===== config.mk =====
export PLATFORM = ihp-sg13g2
export DESIGN_NAME = serial_addsub_arbiter
export DESIGN_NICKNAME = d
export VERILOG_FILES = /design/src/rtl/serial_addsub_arbiter_pkg.sv /design/src/rtl/serial_addsub_arbiter_slice.sv /design/src/rtl/serial_addsub_arbiter.sv
export SDC_FILE = /design/constraint.sdc
export NUM_CORES = 1
export LEC_CHECK = 0
export ABC_AREA = 1
export BUFFER_PORTS_ARGS = -buffer_cell sg13g2_buf_2
export CAP_MARGIN = 0
export CORE_AREA = 20 20 121 124
export DETAILED_ROUTE_END_ITERATION = 16
export DIE_AREA = 0 0 141 144
export HOLD_SLACK_MARGIN = 0.03
export PLACE_DENSITY = 0.87
export SYNTH_ARGS = -nofsm -noshare
export SYNTH_HDL_FRONTEND = slang
export SYNTH_SLANG_ARGS = --single-unit
export TNS_END_PERCENT = 20

===== constraint.sdc =====
create_clock -name clk -period 1.05 [get_ports clk]
set_input_delay 0.21 -clock clk [delete_from_list [all_inputs] [get_ports clk]]
set_output_delay 0.21 -clock clk [all_outputs]
set_load 0.01 [all_outputs]

===== src/rtl/serial_addsub_arbiter_pkg.sv =====
// Shared constants and types for the serial add/subtract arbiter.
//   SLICES_DEF : default number of 3-bit slices (operand width 3*SLICES)
//   SLICE_W    : width of the shared add/sub slice
//   state_e    : top-level FSM state encoding
//   REQ_ID0/1  : requester identifiers used by the arbiter pointer
package serial_addsub_arbiter_pkg;

  localparam int SLICES_DEF = 4;
  localparam int SLICE_W    = 3;

  typedef enum logic [1:0] {
    ST_IDLE = 2'd0,
    ST_RUN  = 2'd1,
    ST_DONE = 2'd2
  } state_e;

  localparam logic REQ_ID0 = 1'b0;
  localparam logic REQ_ID1 = 1'b1;

endpackage


===== src/rtl/serial_addsub_arbiter_slice.sv =====
// addsub_slice3: combinational 3-bit adder with explicit carry-in.
// Subtraction is handled by the caller (inverted A, carry-in of 1).
//   a, b : 3-bit addends
//   cin  : carry in
//   s    : 3-bit sum
//   cout : carry out
module addsub_slice3
  import serial_addsub_arbiter_pkg::*;
(
  input  logic [SLICE_W-1:0] a,
  input  logic [SLICE_W-1:0] b,
  input  logic               cin,
  output logic [SLICE_W-1:0] s,
  output logic               cout
);

  logic [SLICE_W:0] sum_full;

  assign sum_full = {1'b0, a} + {1'b0, b} + {{SLICE_W{1'b0}}, cin};
  assign s        = sum_full[SLICE_W-1:0];
  assign cout     = sum_full[SLICE_W];

endmodule


===== src/rtl/serial_addsub_arbiter.sv =====
// serial_addsub_arbiter: two requesters share one 3-bit add/sub slice that
// is run slice-serially to compute B+A or B-A on 3*SLICES-bit operands.
//   clk, rst          : clock, synchronous active-high reset
//   req0/1            : requests (held until granted)
//   a0,b0,sub0 / a1.. : operands and operation select per requester
//   gnt0/1            : one-cycle grant pulse, operands captured at that edge
//   done0/1           : one-cycle completion pulse to the owner
//   busy              : high whenever the FSM is not idle
//   result,cout,ovf   : last completed result, final carry, signed overflow
//
// state | meaning
// ------+-------------------------------------------------------------
// IDLE  | waiting for a request; arbitrates and latches operands
// RUN   | one slice per cycle, carry registered between slices
// DONE  | result/cout/ovf valid, done pulse to owner, back to IDLE
module serial_addsub_arbiter
  import serial_addsub_arbiter_pkg::*;
#(
  parameter int SLICES = SLICES_DEF
) (
  input  logic                    clk,
  input  logic                    rst,
  input  logic                    req0,
  input  logic [3*SLICES-1:0]     a0,
  input  logic [3*SLICES-1:0]     b0,
  input  logic                    sub0,
  input  logic                    req1,
  input  logic [3*SLICES-1:0]     a1,
  input  logic [3*SLICES-1:0]     b1,
  input  logic                    sub1,
  output logic                    gnt0,
  output logic                    gnt1,
  output logic                    done0,
  output logic                    done1,
  output logic                    busy,
  output logic [3*SLICES-1:0]     result,
  output logic                    cout,
  output logic                    ovf
);

  localparam int W     = SLICE_W * SLICES;
  localparam int IDX_W = (SLICES > 1) ? $clog2(SLICES) : 1;
  localparam logic [IDX_W-1:0] LAST_IDX = IDX_W'(SLICES - 1);

  state_e           state_q, state_d;
  logic [IDX_W-1:0] idx_q, idx_d;
  logic             carry_q, carry_d;
  logic [W-1:0]     a_q, a_d;
  logic [W-1:0]     b_q, b_d;
  logic [W-1:0]     asm_q, asm_d;
  logic             owner_q, owner_d;
  logic             last_q, last_d;
  logic [W-1:0]     result_q, result_d;
  logic             cout_q, cout_d;
  logic             ovf_q, ovf_d;
  logic             gnt0_q, gnt0_d;
  logic             gnt1_q, gnt1_d;
  logic             done0_q, done0_d;
  logic             done1_q, done1_d;
  logic             busy_q, busy_d;

  logic [SLICE_W-1:0] sum_s;
  logic               sum_c;

  logic               pick;
  logic               sub_sel;
  logic [W-1:0]       a_sel;
  logic [W-1:0]       b_sel;

  addsub_slice3 u_slice (
    .a    (a_q[SLICE_W-1:0]),
    .b    (b_q[SLICE_W-1:0]),
    .cin  (carry_q),
    .s    (sum_s),
    .cout (sum_c)
  );

  always_comb begin
    state_d  = state_q;
    idx_d    = idx_q;
    carry_d  = carry_q;
    a_d      = a_q;
    b_d      = b_q;
    asm_d    = asm_q;
    owner_d  = owner_q;
    last_d   = last_q;
    result_d = result_q;
    cout_d   = cout_q;
    ovf_d    = ovf_q;
    gnt0_d   = 1'b0;
    gnt1_d   = 1'b0;
    done0_d  = 1'b0;
    done1_d  = 1'b0;
    pick     = REQ_ID0;
    sub_sel  = 1'b0;
    a_sel    = '0;
    b_sel    = '0;

    case (state_q)
      ST_IDLE: begin
        if (req0 || req1) begin
          // On a tie, serve whoever was not served last.
          if (req0 && req1) pick = ~last_q;
          else              pick = req1 ? REQ_ID1 : REQ_ID0;

          sub_sel = (pick == REQ_ID1) ? sub1 : sub0;
          a_sel   = (pick == REQ_ID1) ? a1   : a0;
          b_sel   = (pick == REQ_ID1) ? b1   : b0;

          a_d     = a_sel ^ {W{sub_sel}};
          b_d     = b_sel;
          // sub doubles as the carry-in of slice 0.
          carry_d = sub_sel;
          idx_d   = '0;
          owner_d = pick;
          last_d  = pick;
          gnt0_d  = (pick == REQ_ID0);
          gnt1_d  = (pick == REQ_ID1);
          state_d = ST_RUN;
        end
      end

      ST_RUN: begin
        a_d   = a_q >> SLICE_W;
        b_d   = b_q >> SLICE_W;
        asm_d = asm_q >> SLICE_W;
        asm_d[W-1 -: SLICE_W] = sum_s;
        carry_d = sum_c;
        idx_d   = idx_q + 1'b1;
        if (idx_q == LAST_IDX) begin
          idx_d    = '0;
          result_d = asm_d;
          cout_d   = sum_c;
          // Operands have been shifted down to the top slice, so bit 2 of
          // the operand registers holds the original sign bits here.
          ovf_d    = (a_q[SLICE_W-1] == b_q[SLICE_W-1]) &&
                     (sum_s[SLICE_W-1] != a_q[SLICE_W-1]);
          done0_d  = (owner_q == REQ_ID0);
          done1_d  = (owner_q == REQ_ID1);
          state_d  = ST_DONE;
        end
      end

      ST_DONE: begin
        state_d = ST_IDLE;
      end

      default: begin
        state_d = ST_IDLE;
      end
    endcase

    busy_d = (state_d != ST_IDLE);
  end

  always_ff @(posedge clk) begin
    if (rst) begin
      state_q  <= ST_IDLE;
      idx_q    <= '0;
      carry_q  <= 1'b0;
      a_q      <= '0;
      b_q      <= '0;
      asm_q    <= '0;
      owner_q  <= REQ_ID0;
      last_q   <= REQ_ID1;
      result_q <= '0;
      cout_q   <= 1'b0;
      ovf_q    <= 1'b0;
      gnt0_q   <= 1'b0;
      gnt1_q   <= 1'b0;
      done0_q  <= 1'b0;
      done1_q  <= 1'b0;
      busy_q   <= 1'b0;
    end else begin
      state_q  <= state_d;
      idx_q    <= idx_d;
      carry_q  <= carry_d;
      a_q      <= a_d;
      b_q      <= b_d;
      asm_q    <= asm_d;
      owner_q  <= owner_d;
      last_q   <= last_d;
      result_q <= result_d;
      cout_q   <= cout_d;
      ovf_q    <= ovf_d;
      gnt0_q   <= gnt0_d;
      gnt1_q   <= gnt1_d;
      done0_q  <= done0_d;
      done1_q  <= done1_d;
      busy_q   <= busy_d;
    end
  end

  assign gnt0   = gnt0_q;
  assign gnt1   = gnt1_q;
  assign done0  = done0_q;
  assign done1  = done1_q;
  assign busy   = busy_q;
  assign result = result_q;
  assign cout   = cout_q;
  assign ovf    = ovf_q;

endmodule

===== ihp-sg13g2_excerpts/config.mk =====
# Excerpt of ihp-sg13g2/config.mk
# The design's config.mk overrides what is set with ?=.
export DONT_USE_CELLS += \
sg13g2_lgcp_1 \
sg13g2_sighold \
sg13g2_slgcp_1 \
sg13g2_dfrbp_2
export IO_PLACER_V ?= Metal2
export IO_PLACER_H ?= Metal3
export MIN_ROUTING_LAYER    ?= Metal2
export MAX_ROUTING_LAYER    ?= Metal5

===== ihp-sg13g2_excerpts/tech.lef =====
# Excerpt of ihp-sg13g2/lef/sg13g2_tech.lef
LAYER Metal1
  TYPE ROUTING ;
  DIRECTION HORIZONTAL ;
  PITCH 0.42 ;
  WIDTH 0.16 ;
END Metal1
LAYER Metal2
  TYPE ROUTING ;
  DIRECTION VERTICAL ;
  PITCH 0.48 ;
  WIDTH 0.20 ;
END Metal2
LAYER Metal3
  TYPE ROUTING ;
  DIRECTION HORIZONTAL ;
  PITCH 0.42 ;
  WIDTH 0.20 ;
END Metal3
LAYER Metal4
  TYPE ROUTING ;
  DIRECTION VERTICAL ;
  PITCH 0.48 ;
  WIDTH 0.20 ;
END Metal4
LAYER Metal5
  TYPE ROUTING ;
  DIRECTION HORIZONTAL ;
  PITCH 0.42 ;
  WIDTH 0.20 ;
END Metal5
# Excerpt of ihp-sg13g2/lef/sg13g2_stdcell.lef
SITE CoreSite
  CLASS CORE ;
  SIZE 0.48 BY 3.78 ;
END CoreSite

===== ihp-sg13g2_excerpts/setRC.tcl =====
# Excerpt of ihp-sg13g2/setRC.tcl
# kohm/um and pF/um, for estimates until the routed wires are extracted.
set_layer_rc -layer Metal2 -resistance 2.53519E-03 -capacitance 1.69121E-04
set_layer_rc -layer Metal3 -resistance 1.54329E-03 -capacitance 1.82832E-04
set_layer_rc -layer Metal4 -resistance 6.31424E-04 -capacitance 1.66454E-04
set_layer_rc -layer Metal5 -resistance 6.84051E-04 -capacitance 8.57431E-05
set_wire_rc -signal -resistance 2.07259E-03 -capacitance 1.73072E-04
set_wire_rc -clock -resistance 2.48603E-03 -capacitance 1.44812E-04

===== ihp-sg13g2_excerpts/cells.lib =====
/* An excerpt, not the whole library; the values are those that the flow read. Cells: for some kinds
   of gate, the type with the most instances after synthesis of the first run. It also covers part
   of the worst setup path after synthesis of the first run. Some of that path's arcs have their
   delay table, in full. Of an arc's conditions, only those that set its delay on the path are kept.
   Further tables are examples, with their first few index points only. Other cells, attributes and
   tables are omitted. */
/* ihp-sg13g2/lib/sg13g2_stdcell_typ_1p20V_25C.lib */
library (sg13g2_stdcell_typ_1p20V_25C) {
  delay_model : table_lookup;
  capacitive_load_unit (1,pf);
  leakage_power_unit : "1pW";
  time_unit : "1ns";
  voltage_unit : "1V";
  input_threshold_pct_fall : 50;
  input_threshold_pct_rise : 50;
  nom_temperature : 25;
  nom_voltage : 1.2;
  output_threshold_pct_fall : 50;
  output_threshold_pct_rise : 50;
  slew_lower_threshold_pct_fall : 20;
  slew_lower_threshold_pct_rise : 20;
  slew_upper_threshold_pct_fall : 80;
  slew_upper_threshold_pct_rise : 80;
  operating_conditions (sg13g2_stdcell_typ_1p20V_25C) {
    process : 1;
    temperature : 25;
    voltage : 1.2;
  }
  power_lut_template (POWER_7x7ds1) {
    variable_1 : input_transition_time;
    variable_2 : total_output_net_capacitance;
  }
  lu_table_template (TIMING_DELAY_7x7ds1) {
    variable_1 : input_net_transition;
    variable_2 : total_output_net_capacitance;
  }
  power_lut_template (passive_POWER_7x1ds1) {
    variable_1 : input_transition_time;
  }
  cell (sg13g2_a221oi_1) {
    area : 14.5152;
    pin (Y) {
      direction : "output";
      function : "!((A1*A2)+(B1*B2)+C1)";
      max_capacitance : 0.3;
      timing () {
        related_pin : "B1";
        timing_sense : negative_unate;
        timing_type : combinational;
        when : "(A1 * !A2 * B2 * !C1)";
        cell_rise (TIMING_DELAY_7x7ds1) {
          index_1 ("0.0186, 0.0966, 0.174, 0.3294, 0.6408, 1.263, 2.5074");
          index_2 ("0.001, 0.0234, 0.039, 0.0648, 0.108, 0.18, 0.3");
          values ( \
            "0.0954356, 0.296232, 0.433787, 0.660945, 1.04095, 1.67418, 2.72955", \
            "0.122105, 0.32595, 0.464102, 0.691878, 1.0722, 1.70558, 2.76193", \
            "0.141586, 0.351917, 0.490416, 0.718543, 1.0994, 1.73289, 2.78956", \
            "0.169938, 0.40228, 0.54362, 0.772564, 1.15366, 1.78748, 2.84372", \
            "0.207464, 0.48954, 0.64349, 0.881386, 1.26593, 1.90095, 2.95675", \
            "0.254606, 0.618826, 0.801697, 1.06937, 1.4767, 2.12261, 3.17955", \
            "0.323366, 0.80188, 1.03714, 1.36095, 1.83484, 2.5348, 3.6255" \
          );
        }
      }
    }
    pin (A1) {
      direction : "input";
      capacitance : 0.00296655;
    }
    pin (A2) {
      direction : "input";
      capacitance : 0.00300247;
    }
    pin (B1) {
      direction : "input";
      capacitance : 0.00292453;
    }
    pin (B2) {
      direction : "input";
      capacitance : 0.00302059;
    }
    pin (C1) {
      direction : "input";
      capacitance : 0.0028559;
    }
  }
  cell (sg13g2_buf_4) {
    area : 14.5152;
    pin (X) {
      direction : "output";
      function : "A";
      max_capacitance : 1.2;
      timing () {
        related_pin : "A";
        timing_sense : positive_unate;
        timing_type : combinational;
        cell_fall (TIMING_DELAY_7x7ds1) {
          index_1 ("0.0186, 0.0966, 0.174, 0.3294, 0.6408, 1.263, 2.5074");
          index_2 ("0.001, 0.0936, 0.156, 0.2592, 0.432, 0.72, 1.2");
          values ( \
            "0.0624446, 0.126646, 0.162059, 0.219971, 0.3164, 0.47678, 0.744084", \
            "0.0998451, 0.165055, 0.200625, 0.258456, 0.354944, 0.515315, 0.782426", \
            "0.124525, 0.191821, 0.227359, 0.285247, 0.381483, 0.541902, 0.809068", \
            "0.159644, 0.231784, 0.267445, 0.325087, 0.421314, 0.581694, 0.848629", \
            "0.206049, 0.287523, 0.324136, 0.381138, 0.476863, 0.636349, 0.903047", \
            "0.260422, 0.356317, 0.393672, 0.451581, 0.546171, 0.704788, 0.970741", \
            "0.316414, 0.433542, 0.476436, 0.536923, 0.632485, 0.792146, 1.05667" \
          );
        }
      }
    }
    pin (A) {
      direction : "input";
      capacitance : 0.00370215;
    }
  }
  cell (sg13g2_dfrbpq_1) {
    area : 48.9888;
    cell_leakage_power : 510.516;
    pin (Q) {
      direction : "output";
      function : "IQ";
      max_capacitance : 0.3;
    }
    pin (CLK) {
      direction : "input";
      capacitance : 0.00276968;
      internal_power () {
        rise_power (passive_POWER_7x1ds1) {
          index_1 ("0.0186, 0.0966");
          values ( \
            "0.0110468, 0.0106605" \
          );
        }
      }
    }
    pin (D) {
      direction : "input";
      capacitance : 0.00141962;
    }
    pin (RESET_B) {
      direction : "input";
      capacitance : 0.00508666;
    }
    ff (IQ,IQN) {
      clear : "RESET_B'";
      clocked_on : "CLK";
      next_state : "D";
    }
  }
  cell (sg13g2_nand2_1) {
    area : 7.2576;
    cell_leakage_power : 81.2456;
    pin (Y) {
      direction : "output";
      function : "!(A*B)";
      max_capacitance : 0.3;
    }
    pin (A) {
      direction : "input";
      capacitance : 0.00288593;
    }
    pin (B) {
      direction : "input";
      capacitance : 0.00297812;
    }
  }
  cell (sg13g2_nor2_1) {
    area : 7.2576;
    cell_leakage_power : 82.9235;
    pin (Y) {
      direction : "output";
      function : "!(A+B)";
      max_capacitance : 0.3;
    }
    pin (A) {
      direction : "input";
      capacitance : 0.00304068;
    }
    pin (B) {
      direction : "input";
      capacitance : 0.00291906;
    }
  }
  cell (sg13g2_nor2_2) {
    area : 10.8864;
    pin (Y) {
      direction : "output";
      function : "!(A+B)";
      max_capacitance : 0.3;
      timing () {
        related_pin : "B";
        timing_sense : negative_unate;
        timing_type : combinational;
        cell_fall (TIMING_DELAY_7x7ds1) {
          index_1 ("0.0186, 0.0966, 0.174, 0.3294, 0.6408, 1.263, 2.5074");
          index_2 ("0.001, 0.0234, 0.039, 0.0648, 0.108, 0.18, 0.3");
          values ( \
            "0.0197571, 0.0476104, 0.0650549, 0.0937577, 0.141823, 0.221673, 0.354802", \
            "0.0386333, 0.0870498, 0.10944, 0.141944, 0.191559, 0.271936, 0.405015", \
            "0.0485818, 0.112864, 0.141504, 0.180362, 0.23623, 0.320312, 0.454285", \
            "0.060578, 0.150354, 0.188545, 0.239802, 0.308881, 0.40617, 0.549165", \
            "0.0757694, 0.202549, 0.257308, 0.327136, 0.420615, 0.5438, 0.714947", \
            "0.0931214, 0.270547, 0.349765, 0.451501, 0.580804, 0.751288, 0.973879", \
            "0.108972, 0.352664, 0.46555, 0.612956, 0.803258, 1.04346, 1.35258" \
          );
        }
      }
    }
    pin (A) {
      direction : "input";
      capacitance : 0.00580332;
    }
    pin (B) {
      direction : "input";
      capacitance : 0.00560432;
    }
  }
  cell (sg13g2_o21ai_1) {
    area : 9.072;
    cell_leakage_power : 126.64;
    pin (Y) {
      direction : "output";
      function : "!((A1+A2)*B1)";
      max_capacitance : 0.3;
      internal_power () {
        related_pin : "B1";
        rise_power (POWER_7x7ds1) {
          index_1 ("0.0186, 0.0966, 0.174");
          index_2 ("0.001, 0.0234");
          values ( \
            "0.00172614, 0.00224959", \
            "0.00156982, 0.00200902", \
            "0.00172095, 0.00186158" \
          );
        }
      }
    }
    pin (A1) {
      direction : "input";
      capacitance : 0.00337155;
    }
    pin (A2) {
      direction : "input";
      capacitance : 0.0033406;
    }
    pin (B1) {
      direction : "input";
      capacitance : 0.00320963;
    }
  }
}

# Word level (Yosys, flattened, before mapping)
# Cells that the tools add are included.
# totals
elab_cells,62
inputBits,54
ff_bits,62
output_inout_bits,19
# classes
addsub,3
bitwise,8
n_mux,19
reduce_logical,11
n_eq_ne,5
# op_table
op,n
12-bit two-way mux,4
12-bit one-hot mux with 2 select lines,2
12-bit bitwise XOR,1
2-bit two-way mux,4
2-bit one-hot mux with 2 select lines,2
1-bit NOT,7
1-bit two-way mux,6
2-bit AND reduction,3
3-bit OR reduction,2
3-bit by 3-bit adder with 4-bit output,1
4-bit by 1-bit adder with 4-bit output,1
2-bit nonzero test,2
2-bit by 1-bit adder with 2-bit output (second input constant),1
2-bit by 1-bit == test with 1-bit output (second input constant),1
2-bit == test (second input constant),1
1-bit logical AND,2
2-bit logical NOT,1
2-bit != test (second input constant),1
1-bit one-hot mux with 2 select lines,1
1-bit == test,1
1-bit logical OR,1
1-bit != test,1

# Longest topological paths before layout
# Gate-level depths: netlist of the first run.
# depth
word_depth,8
depth_mapped,9
mapped_depth_nobuf,8

# Modules after synthesis
# From an unflattened synthesis of the first run, not the netlist that was laid out.
# hier_totals
cells_unflattened,400
area_unflattened_um2,5795.0
# by_module_without_submodules
module,n_inst,seq_area_each_um2,cells_each,area_each_um2
serial_addsub_arbiter,1,2890.3,381,5613.6
addsub_slice3,1,0.0,19,181.4

# Least setup slack after synthesis of the first run
# OpenSTA, ideal clock, no wires.
# synth_path
path_type,input-to-reg
startpoint,input req0
endpoint,register b_q[8]
n_path_buf,1
arrival_time_ns,0.821
setup_ns,0.124
slack_ns,0.105
stages,6
cell_sequence,nor2_1 -> nor3_2 -> nor2_2 -> buf_4 -> a221oi_1 -> nor2_1
# synth_between
elab_chain_cells,7
word_cells_on_any_way,10
cone_classes,eq/ne: 1; mux: 6; reduce/logical: 3
# synth_rtl
item,line,rtl
from (decl),serial_addsub_arbiter.sv:23,"input logic req0,"
1-bit logical AND,serial_addsub_arbiter.sv:103,if (req0 && req1) pick = ~last_q;
1-bit two-way mux,serial_addsub_arbiter.sv:103,
1-bit two-way mux,serial_addsub_arbiter.sv:101,if (req0 || req1) begin
1-bit two-way mux,serial_addsub_arbiter.sv:99,case (state_q)
12-bit two-way mux,serial_addsub_arbiter.sv:108,b_sel = (pick == REQ_ID1) ? b1 : b0;
12-bit two-way mux,serial_addsub_arbiter.sv:101,
12-bit one-hot mux with 2 select lines,serial_addsub_arbiter.sv:99,
to (signal assigned),serial_addsub_arbiter.sv:162,b_q <= '0;
to (signal assigned),serial_addsub_arbiter.sv:179,b_q <= b_d;
to (decl),serial_addsub_arbiter.sv:49,"logic [W-1:0] b_q, b_d;"
# Parallel ways exist; a longest one is shown, timed or not. The select of a mux whose other input is x is not followed.
# A chain may end at the register's enable or synchronous reset.

# Final worst setup path of the first run
# layout_path
startpoint,register state_q[1]
endpoint,register a_q[0]
# layout_between
elab_chain_cells,3
word_cells_on_any_way,6
cone_classes,eq/ne: 2; mux: 1; reduce/logical: 3
# layout_rtl
item,line,rtl
from (decl),serial_addsub_arbiter.sv:45,"state_e state_q, state_d;"
from (signal assigned),serial_addsub_arbiter.sv:175,state_q <= state_d;
2-bit by 1-bit == test with 1-bit output or 2-bit logical NOT (tied branches),serial_addsub_arbiter.sv:99,
2-bit nonzero test (no source line) or 2-bit != test (tied branches),n/a,
2-bit AND reduction (no source line),n/a,
to (signal assigned),serial_addsub_arbiter.sv:161,a_q <= '0;
to (signal assigned),serial_addsub_arbiter.sv:178,a_q <= a_d;
to (decl),serial_addsub_arbiter.sv:48,"logic [W-1:0] a_q, a_d;"
# Parallel ways exist; a longest one is shown, timed or not.

# Cells and area after synthesis of the first run, for the excerpt's cell types
# synth_cell_usage
lib_cell,n,total_area_um2
o21ai_1,68,616.9
dfrbpq_1,59,2890.3
nor2_1,38,275.8
nand2_1,37,268.5
a221oi_1,9,130.6
nor2_2,4,43.5
buf_4,3,43.5
types not in the excerpt (16),122,1035.6
all cells,340,5304.9

# Slew, load and delay along the worst setup path after synthesis of the first run
# OpenSTA, ideal clock, no wires.
# synth_path_start
path_type,input-to-reg
input_arrival_ns,0.2100
# synth_arcs
lib_cell,pins,edge_in_out,input_transition_ns,fanout,load_cap_pF,cell_delay_ns,t_out_ns
nor2_1,A->Y,rise->fall,0.0000,1,0.0054,0.0280,0.2380
nor3_2,C->Y,fall->rise,0.0239,7,0.0270,0.1656,0.4037
nor2_2,B->Y,rise->fall,0.2024,10,0.0300,0.1326,0.5363
buf_4,A->X,fall->fall,0.0922,10,0.0295,0.1178,0.6540
a221oi_1,B1->Y,fall->rise,0.0392,1,0.0030,0.1204,0.7745
nor2_1,B->Y,rise->fall,0.1086,1,0.0014,0.0465,0.8210
# synth_capture
arrival_time_ns,0.8210
required_ns,0.9262
slack_ns,0.1053

==> run_results.csv, run 1 <==
group,metric,value,unit
flow_run,cap_violations,0,
placed_design,pre_cts_ws,-0.111,ns
routing,drt_iter0_markers,195,
yosys,postSynthAreaPerCell,15.6,um2
routing,wirelength,11800,um
floorplanning,die-height,144,um
routing,wl_per_cell,22.0,um
placed_design,gp_congestion,0.573,
yosys,synthCells,340,
power,power.leakage,220,nW
sta,hold_slack,0.0766,ns
sta,tns,-0.0250,ns
cells_and_area,stdcell_area,7230,um2
floorplanning,start_util,53.6,%
global_route,antenna_found_initial,0,
status,status,"finished with violations",
placed_design,hpwl,9060,um
sta,relSlewSlack,92.6,%
yosys,ys_seq_area_share,54.5,%
sta,drv_fanout,1,
clock_tree,cts_buffer_depth,2,
floorplanning,placementRows,26,
yosys,syn_area,5310,um2
yosys,synth-seq-cells,59,
power,p_sw_share,19.8,%
yosys,yosysWarnings,1,
sta,worst_pin_slew,0.185,ns
global_route,overflow,0,
sta,finalSetupViolCount,1,
sta,maxSlewViolCount,0,
cells_and_area,final_util,72.9,%
cells_and_area,synthToLayoutAreaGrowth,36.2,%
min_path,min_path_type,"in2reg",
sta,hold_viol,0,
routing,dr.pass1.iters,4,
power,clock_power_share,30.1,%
cells_and_area,multi_input_area,2020,um2
setup_path,start_kind,"flip-flop",
min_path,min_path_cells,3,
global_route,grt_pass1_vias,2806,
clock_tree,htreeDepth,4,
setup_path,cp_max_fo,3,
power,p_per_area,829,nW/um2
global_route,grt_util_all_layers,7.77,%
floorplanning,ios,73,
setup_path,reg2regPathDepth,8,
floorplanning,die-area,20300,um2
placed_design,io_buffers,72,
power,switching_power,1.19,mW
routing,vias,2897,
routing,drc,0,
setup_path,cp.required,1.26,ns
power,seq_power_share,56.7,%
floorplanning,tapCellCount,0,
sta,layout_setup_ws,-0.0250,ns
global_route,grt_pass1_wl,17800,um
sta,clock.fmax,0.930,GHz
power,intPower,4.80,mW
clock_tree,cts_tree,"built",
cells_and_area,final_nets,585,
cells_and_area,fillers,439,
floorplanning,die_w,141,um
sta,rsz0062_at_grt,"yes",
power,ir_drop,7.80,mV
routing,vias_per_cell,5.43,
routing,ant_nets,0,
sta,skew,0.00337,ns
yosys,ys_types,23,
clock_tree,clk_pin_slew,0.03,ns
clock_tree,cts_root_buffer,"buf_4",
placed_design,placed_area,6690,um2
setup_path,end_kind,"flip-flop",
cells_and_area,drive_gt1_share,24.0,%
cells_and_area,n_antenna_cell,0,
sta,finalCriticalPeriod,1.08,ns
clock_tree,clkSinkCount,59,
cells_and_area,seqCellArea,2890,um2
floorplanning,core,9910,um2
status,violations,"fanout limit, setup timing",
global_route,grt_start_max_net_pins,17,
clock_tree,numCtsBuffers,17,
setup_path,cp_data_arrival_time,1.28,ns
setup_path,path_class,"reg2reg",
sta,period_share,102,%
clock_tree,clock_latency,0.33,ns
power,p_comb_share,13.2,%
## final timing paths
| kind | from | endpoint | slack, ns |
|---|---|---|---|
| setup / recovery | state_q[1] | a_q[0] | -0.03 |
| hold / removal | b0[11] | b_q[11] | 0.08 |
| setup reg to reg | state_q[1] | a_q[0] | -0.03 |
| hold reg to reg | owner_q | done0 | 0.27 |
## critical path: stages (launching register included)
cell,delay [ns]
dfrbpq_1,0.19
nor3_2,0.18
buf_1,0.14
buf_1,0.08
buf_1,0.09
nor2_1,0.05
nor2_1,0.10
nand2_1,0.08
nand2_1,0.04
## final cells by class
cell class                      instances  area share [%]
Sequential cell                        59            40.0
Multi-Input combinational cell        223            27.9
Timing Repair Buffer                  134            17.3
Tie cell                               59            5.93
Clock buffer                           17            5.42
Inverter                               37            2.96
Clock inverter                          5           0.377
## metrics by stage
| stage | power (mW) | cells |
|---|---|---|
| 4_1_cts | 5.95 | 524 |
| 2_1_floorplan | 3.84 | 398 |
| 3_5_place_dp | 4.14 | 502 |
| 6_report | 5.99 | 534 |
| 5_1_grt | 6.21 | 534 |
| 3_3_place_gp | 4.11 | 502 |
## state kept, by name, summed over array words and instances, names as in the netlist
name     count
gnt0         1
asm_q        9
b_q         12
carry_q      1
idx_q        2
ovf          1
last_q       1
owner_q      1
done0        1
busy         1
state_q      2
gnt1         1
cout         1
a_q         12
result      12
done1        1
## cell usage after synthesis (all sizes together)
master  instances  area, um2
nand2          38        279
nor3            2       25.4
dfrbpq         59       2890
nor2           42        319
a21o            1       12.7
a221oi          9        131
a21oi          31        281
o21ai          68        617
xor2            2       29.0
nand2b          3       27.2
inv            37        209
tiehi           1       7.26
a22oi          12        130
nand3           8       72.6
nor2b           2       18.1
xnor2           5       72.6
buf            20        183
## layer usage
metal | wire length, um | GRT usage, % | vias up
Metal1 | - | - | 1528
Metal2 | 6350 | 20.5 | 1237
Metal3 | 4630 | 11.4 | 124
Metal4 | 740 | 0.179 | 8
Metal5 | 46 | 0 | -
## cell families (layout without fill, tap and decap cells)
group           count (synthesis)  count (layout)  synth area share [%]
flops                          59              59                  54.5
other cells                     1              59                 0.137
xor+xnor                        7               7                  1.92
simple gates                   95              95                  14.0
buf+inv                        57             193                  7.39
compound gates                121             121                  22.1
## power by group through the flow
stage               Combinational [mW]  Sequential [mW]  Clock (mW)
floorplan                        0.450             3.39           0
global placement                 0.694             3.41           0
detailed placement               0.725             3.42           0
CTS                              0.732             3.39        1.82
global route                     0.873             3.41        1.92
finish                           0.788             3.40        1.80
## cells in the final DEF (no fill, tap or decap)
cell	n
dfrbpq_2	1
inv_2	4
nand2_1	36
nand2_2	2
inv_1	37
nor3_1	1
a221oi_1	9
tiehi	59
buf_1	35
nand3_1	8
a21o_1	1
inv_4	1
nand2b_1	3
nor2_1	38
nor3_2	1
a22oi_1	12
xor2_1	2
nor2b_1	2
buf_2	89
nor2_2	4
o21ai_1	68
a21oi_1	31
dfrbpq_1	58
xnor2_1	5
dlygate4sd3_1	1
buf_4	5
buf_8	21
## repair_timing
| item | CTS | global route |
|---|---|---|
| gates resized for setup | 2 | 11 |
| setup buffers | 0 | 9 |
| pin swaps | 0 | 8 |
| hold buffers | 0 | 1 |
| gates cloned | 0 | 0 |
| hold endpoints to repair | 0 | 1 |
| endpoints found under the setup margin | 5 | 38 |
Note: power is estimated with default switching activity, not from simulation.
==> inputs of run 2 (changes only) <==
--- a/config.mk
+++ b/config.mk
@@ -8,11 +8,11 @@
 export ABC_AREA = 1
 export BUFFER_PORTS_ARGS = -buffer_cell sg13g2_buf_2
 export CAP_MARGIN = 0
-export CORE_AREA = 20 20 121 124
+export CORE_AREA = 20 20 145 148
 export DETAILED_ROUTE_END_ITERATION = 16
-export DIE_AREA = 0 0 141 144
+export DIE_AREA = 0 0 165 168
 export HOLD_SLACK_MARGIN = 0.03
-export PLACE_DENSITY = 0.87
+export PLACE_DENSITY = 0.63
 export SYNTH_ARGS = -nofsm -noshare
 export SYNTH_HDL_FRONTEND = slang
 export SYNTH_SLANG_ARGS = --single-unit
==> run_results.csv, run 2 (same netlist as run 1, synthesis figures left out) <==
group,metric,value,unit
min_path,min_from,"b0[11]",
clock_tree,numCtsBuffers,17,
setup_path,critical_path_buf_inv_count,2,
clock_tree,cts_buffer_depth,2,
global_route,busiest_layer,"Metal2",
sta,relSlewSlack,92.5,%
floorplanning,placementRows,33,
cells_and_area,final_nets,582,
cells_and_area,layout_common_cells,"90 x buf_2, 68 x o21ai_1, 59 x tiehi",
setup_path,critPathMaxStageDelay,0.20,ns
routing,dr.pass1.iters,4,
clock_tree,cts_root_buffer,"buf_4",
cells_and_area,layout_commonest_cell,"buf_2",
setup_path,cp_max_fo,8,
global_route,antenna_found_initial,0,
floorplanning,ios,73,
flow_run,cap_violations,0,
setup_path,cp_top_family,"buffers and inverters",
global_route,grt_pass1_wl,17000,um
global_route,grtUsagemetal2,14.2,%
setup_path,timing.rr.start,"state_q[1]",
placed_design,io_buffers,72,
setup_path,path_class,"reg2reg",
setup_path,reg2regPathDepth,7,
cells_and_area,multi_input_area,2020,um2
routing,vias_per_cell,4.97,
cells_and_area,seqCellArea,2890,um2
min_path,min_path_type,"in2reg",
setup_path,r2r_end,"a_q[2]",
setup_path,end_kind,"flip-flop",
power,p_per_area,822,nW/um2
floorplanning,tapCellCount,0,
setup_path,cp_data_arrival_time,1.21,ns
power,power.leakage,555,nW
placed_design,hpwl,8920,um
cells_and_area,synthToLayoutAreaGrowth,36.0,%
cells_and_area,n_antenna_cell,0,
cells_and_area,fillers,978,
floorplanning,core,15600,um2
routing,wirelength,10800,um
routing,drt_iter0_markers,96,
clock_tree,clkSinkCount,59,
clock_tree,clk_pin_slew,0.03,ns
global_route,overflow,0,
power,ir_drop,7.67,mV
sta,finalSetupViolCount,0,
global_route,grt_util_all_layers,5.50,%
routing,vias,2638,
routing,wl_per_cell,20.3,um
clock_tree,ctsHoldBuffers,0,
sta,maxSlewViolCount,0,
sta,clock.fmax,0.987,GHz
placed_design,pre_cts_ws,-0.107,ns
sta,worst_pin_slew,0.189,ns
sta,rsz0062_at_grt,"yes",
status,status,"finished with violations",
sta,drv_fanout,1,
min_path,min_path_cells,3,
floorplanning,die-area,27700,um2
placed_design,placed_area,6720,um2
floorplanning,die_w,165,um
global_route,grt_pass1_vias,2759,
global_route,use_metal3,8.34,%
sta,layout_setup_ws,0.0366,ns
sta,hold_viol,0,
status,violations,"fanout limit",
min_path,holdPathEnd,"b_q[11]",
sta,period_share,96.5,%
clock_tree,htreeDepth,4,
setup_path,crit_chain,"nor3_2 > buf_2 > nand2_2 > buf_2 > a21oi_1 > o21ai_1 > o21ai_1",
clock_tree,cts_tree,"built",
setup_path,r2r_slack,0.04,ns
sta,skew,0.00386,ns
cells_and_area,drive_gt1_share,24.7,%
setup_path,cp_slowest_cell,"dfrbpq_1",
global_route,grt_use_metal4,0,%
setup_path,start_kind,"flip-flop",
setup_path,cp.required,1.25,ns
routing,drc,0,
sta,finalCriticalPeriod,1.01,ns
placed_design,gp_congestion,0.545,
global_route,grt_start_max_net_pins,17,
floorplanning,start_util,34.1,%
sta,hold_slack,0.0759,ns
cells_and_area,stdcell_area,7220,um2
floorplanning,die-height,168,um
clock_tree,clock_latency,0.33,ns
routing,ant_nets,0,
[run 2: cell types whose count changed in the layout (fill, tap and decap cells not counted), sizes merged]
cell,previous run,this run
dlygate4sd3,1,0
buf,150,148
[run 2: what timing repair did]
action	4_1_cts	5_1_grt
setup buffers	0	4
endpoints found under the setup margin	0	35
resized for setup	0	14
[run 2: area by class of cell]
class                   count  share of cell area, %
clock buffers              17                   5.43
tie cells                  59                   5.93
repair buffers            131                   17.2
clock inverters             5                  0.377
multi-input cells         223                   28.0
flip-flops and latches     59                   40.1
inverters                  37                   2.97
[run 2: layer usage]
metal   vias up  wire length, um
Metal3       21             4510
Metal5        -                0
Metal1     1509                -
Metal2     1108             6190
Metal4        0              102
[run 2: how the worst max path moves through the flow]
stage               cells past startpoint        from  slack [ns]      end
floorplan                               6        req0        0.11   b_q[8]
global placement                        9        req0       -0.08   a_q[9]
detailed placement                      9        req0       -0.11   b_q[3]
CTS                                     6  state_q[0]       0.003   b_q[7]
global route                            7  state_q[1]       -0.05  a_q[10]
finish                                  7  state_q[1]        0.04   a_q[2]
[run 2: through the flow]
step | power [mW] | util [%] | instances | TNS, ns
floorplan | 3.84 | - | 398 | 0
global placement | 4.12 | 43.2 | 505 | -0.750
detailed placement | 4.14 | 43.2 | 505 | -1.30
CTS | 5.95 | 45.9 | 527 | 0
global route | 6.19 | 46.4 | 531 | -0.324
finish | 5.93 | 46.4 | 531 | 0
[run 2: power breakdown]
part           switching [mW]  internal [mW]
Combinational           0.423          0.324
Sequential             0.0812           3.31
Clock                   0.638           1.16
Total                    1.14           4.79
[run 2: tightest hold or removal path, delay by kind of cell]
family,cells,cell delay (ns)
simple gates,2,0.09
buf+inv,1,0.06
==> inputs of run 3 (changes only) <==
--- a/config.mk
+++ b/config.mk
@@ -8,11 +8,11 @@
 export ABC_AREA = 1
 export BUFFER_PORTS_ARGS = -buffer_cell sg13g2_buf_2
 export CAP_MARGIN = 0
-export CORE_AREA = 20 20 145 148
+export CORE_AREA = 20 20 126 129
 export DETAILED_ROUTE_END_ITERATION = 16
-export DIE_AREA = 0 0 165 168
+export DIE_AREA = 0 0 146 149
 export HOLD_SLACK_MARGIN = 0.03
-export PLACE_DENSITY = 0.63
+export PLACE_DENSITY = 0.81
 export SYNTH_ARGS = -nofsm -noshare
 export SYNTH_HDL_FRONTEND = slang
 export SYNTH_SLANG_ARGS = --single-unit
==> run_results.csv, run 3 (same netlist as run 1, synthesis figures left out) <==
group,metric,value,unit
floorplanning,tapCellCount,0,
setup_path,cpMostUsedCell,"nand2_2",
sta,finalCriticalPeriod,1.01,ns
global_route,overflow,0,
setup_path,cp_max_fo,8,
global_route,use_metal3,10.6,%
cells_and_area,layout_commonest_cell,"buf_2",
sta,maxSlewViolCount,0,
clock_tree,clk_pin_slew,0.03,ns
power,p_per_area,823,nW/um2
cells_and_area,stdcell_area,7220,um2
global_route,grt_pass1_vias,2783,
setup_path,cp_data_arrival_time,1.21,ns
clock_tree,htreeDepth,4,
sta,layout_setup_ws,0.0419,ns
setup_path,startpoint,"last_q",
global_route,grt_util_all_layers,7.09,%
floorplanning,core,11200,um2
floorplanning,ios,73,
floorplanning,die-height,149,um
setup_path,critical_path_buf_inv_count,2,
cells_and_area,drive_gt1_share,25.1,%
setup_path,path_class,"reg2reg",
setup_path,cp_slowest_cell,"dfrbpq_2",
status,violations,"fanout limit",
routing,vias,2766,
routing,dr.pass1.iters,4,
sta,finalSetupViolCount,0,
sta,hold_slack,0.0735,ns
cells_and_area,fillers,591,
sta,rsz0062_at_grt,"yes",
power,ir_drop,6.65,mV
placed_design,pre_cts_ws,-0.0994,ns
setup_path,cp.required,1.25,ns
routing,wirelength,10800,um
sta,period_share,96.0,%
sta,clock.fmax,0.992,GHz
setup_path,timing.rr.start,"last_q",
sta,worst_pin_slew,0.193,ns
routing,drc,0,
clock_tree,cts_buffer_depth,2,
cells_and_area,synthToLayoutAreaGrowth,36.1,%
min_path,min_path_type,"in2reg",
routing,ant_nets,0,
global_route,busiest_layer,"Metal2",
clock_tree,clkSinkCount,59,
global_route,grt_use_metal4,0,%
floorplanning,die-area,21800,um2
status,status,"finished with violations",
setup_path,end_kind,"flip-flop",
floorplanning,die_w,146,um
clock_tree,clock_latency,0.33,ns
clock_tree,ctsHoldBuffers,0,
floorplanning,placementRows,28,
global_route,grtUsagemetal2,18.9,%
sta,skew,0.00289,ns
global_route,antenna_found_initial,0,
clock_tree,cts_root_buffer,"buf_4",
global_route,grt_start_max_net_pins,17,
power,power.total,5.94,mW
cells_and_area,layout_common_cells,"86 x buf_2, 68 x o21ai_1, 59 x tiehi",
power,power.leakage,289,nW
setup_path,cp_top_family,"buffers and inverters",
global_route,grt_pass1_wl,17100,um
setup_path,crit_chain,"nand2_2 > nand2_2 > o21ai_1 > buf_8 > buf_1 > xnor2_1 > nand2_1 > a21oi_2",
routing,vias_per_cell,5.27,
routing,wl_per_cell,20.6,um
cells_and_area,n_antenna_cell,0,
routing,drt_iter0_markers,197,
clock_tree,cts_tree,"built",
sta,relSlewSlack,92.3,%
clock_tree,numCtsBuffers,17,
setup_path,start_kind,"flip-flop",
placed_design,gp_congestion,0.556,
sta,tns,0,ns
sta,drv_fanout,1,
flow_run,cap_violations,0,
placed_design,placed_area,6720,um2
floorplanning,start_util,47.5,%
cells_and_area,final_nets,576,
placed_design,hpwl,8790,um
min_path,min_from,"b0[11]",
sta,hold_viol,0,
setup_path,critPathMaxStageDelay,0.18,ns
placed_design,io_buffers,72,
-- run 3: cell types whose count changed in the layout (fill, tap and decap cells not counted), sizes merged --
cell,change
buf,-6
-- run 3: power breakdown --
part / switching (mW) / total (mW) / internal (mW)
registers: 0.0823 / 3.39 / 3.31
logic: 0.429 / 0.763 / 0.334
clock network: 0.626 / 1.78 / 1.16
total: 1.14 / 5.94 / 4.80
-- run 3: per-stage QoR --
step                instances  util (%)
detailed placement        498      60.1
global placement          498      60.1
global route              525      64.6
floorplan                 398         -
finish                    525      64.6
CTS                       520      63.8
-- run 3: area by class of cell --
class,instances,area (um2),share of cell area (%)
tie cells,59,428,5.93
multi-input cells,223,2040,28.2
flip-flops and latches,59,2890,40.1
clock inverters,5,27.2,0.377
inverters,37,209,2.89
repair buffers,125,1230,17.1
clock buffers,17,392,5.43
-- run 3: routing by layer --
metal,vias to the layer above,wire (um)
Metal1,1501,-
Metal4,5,336
Metal2,1191,5960
Metal3,69,4510
Metal5,-,9
-- run 3: final timing paths --
check / endpoint / slack, ns / cells after the start
max: a_q[6] / 0.04 / 8
min: b_q[11] / 0.07 / 3
max reg2reg: a_q[6] / 0.04 / 8
min reg2reg: done0 / 0.28 / 1
-- run 3: repair_timing --
action / 4_1_cts / 5_1_grt
setup endpoints to repair: 5 / 24
pin swaps: 0 / 7
resized for setup: 1 / 13
setup buffers: 0 / 5
-- run 3: tightest hold or removal path, stage by stage --
cell,delay [ns]
buf_2,0.06
nand2_1,0.04
nand2_1,0.05
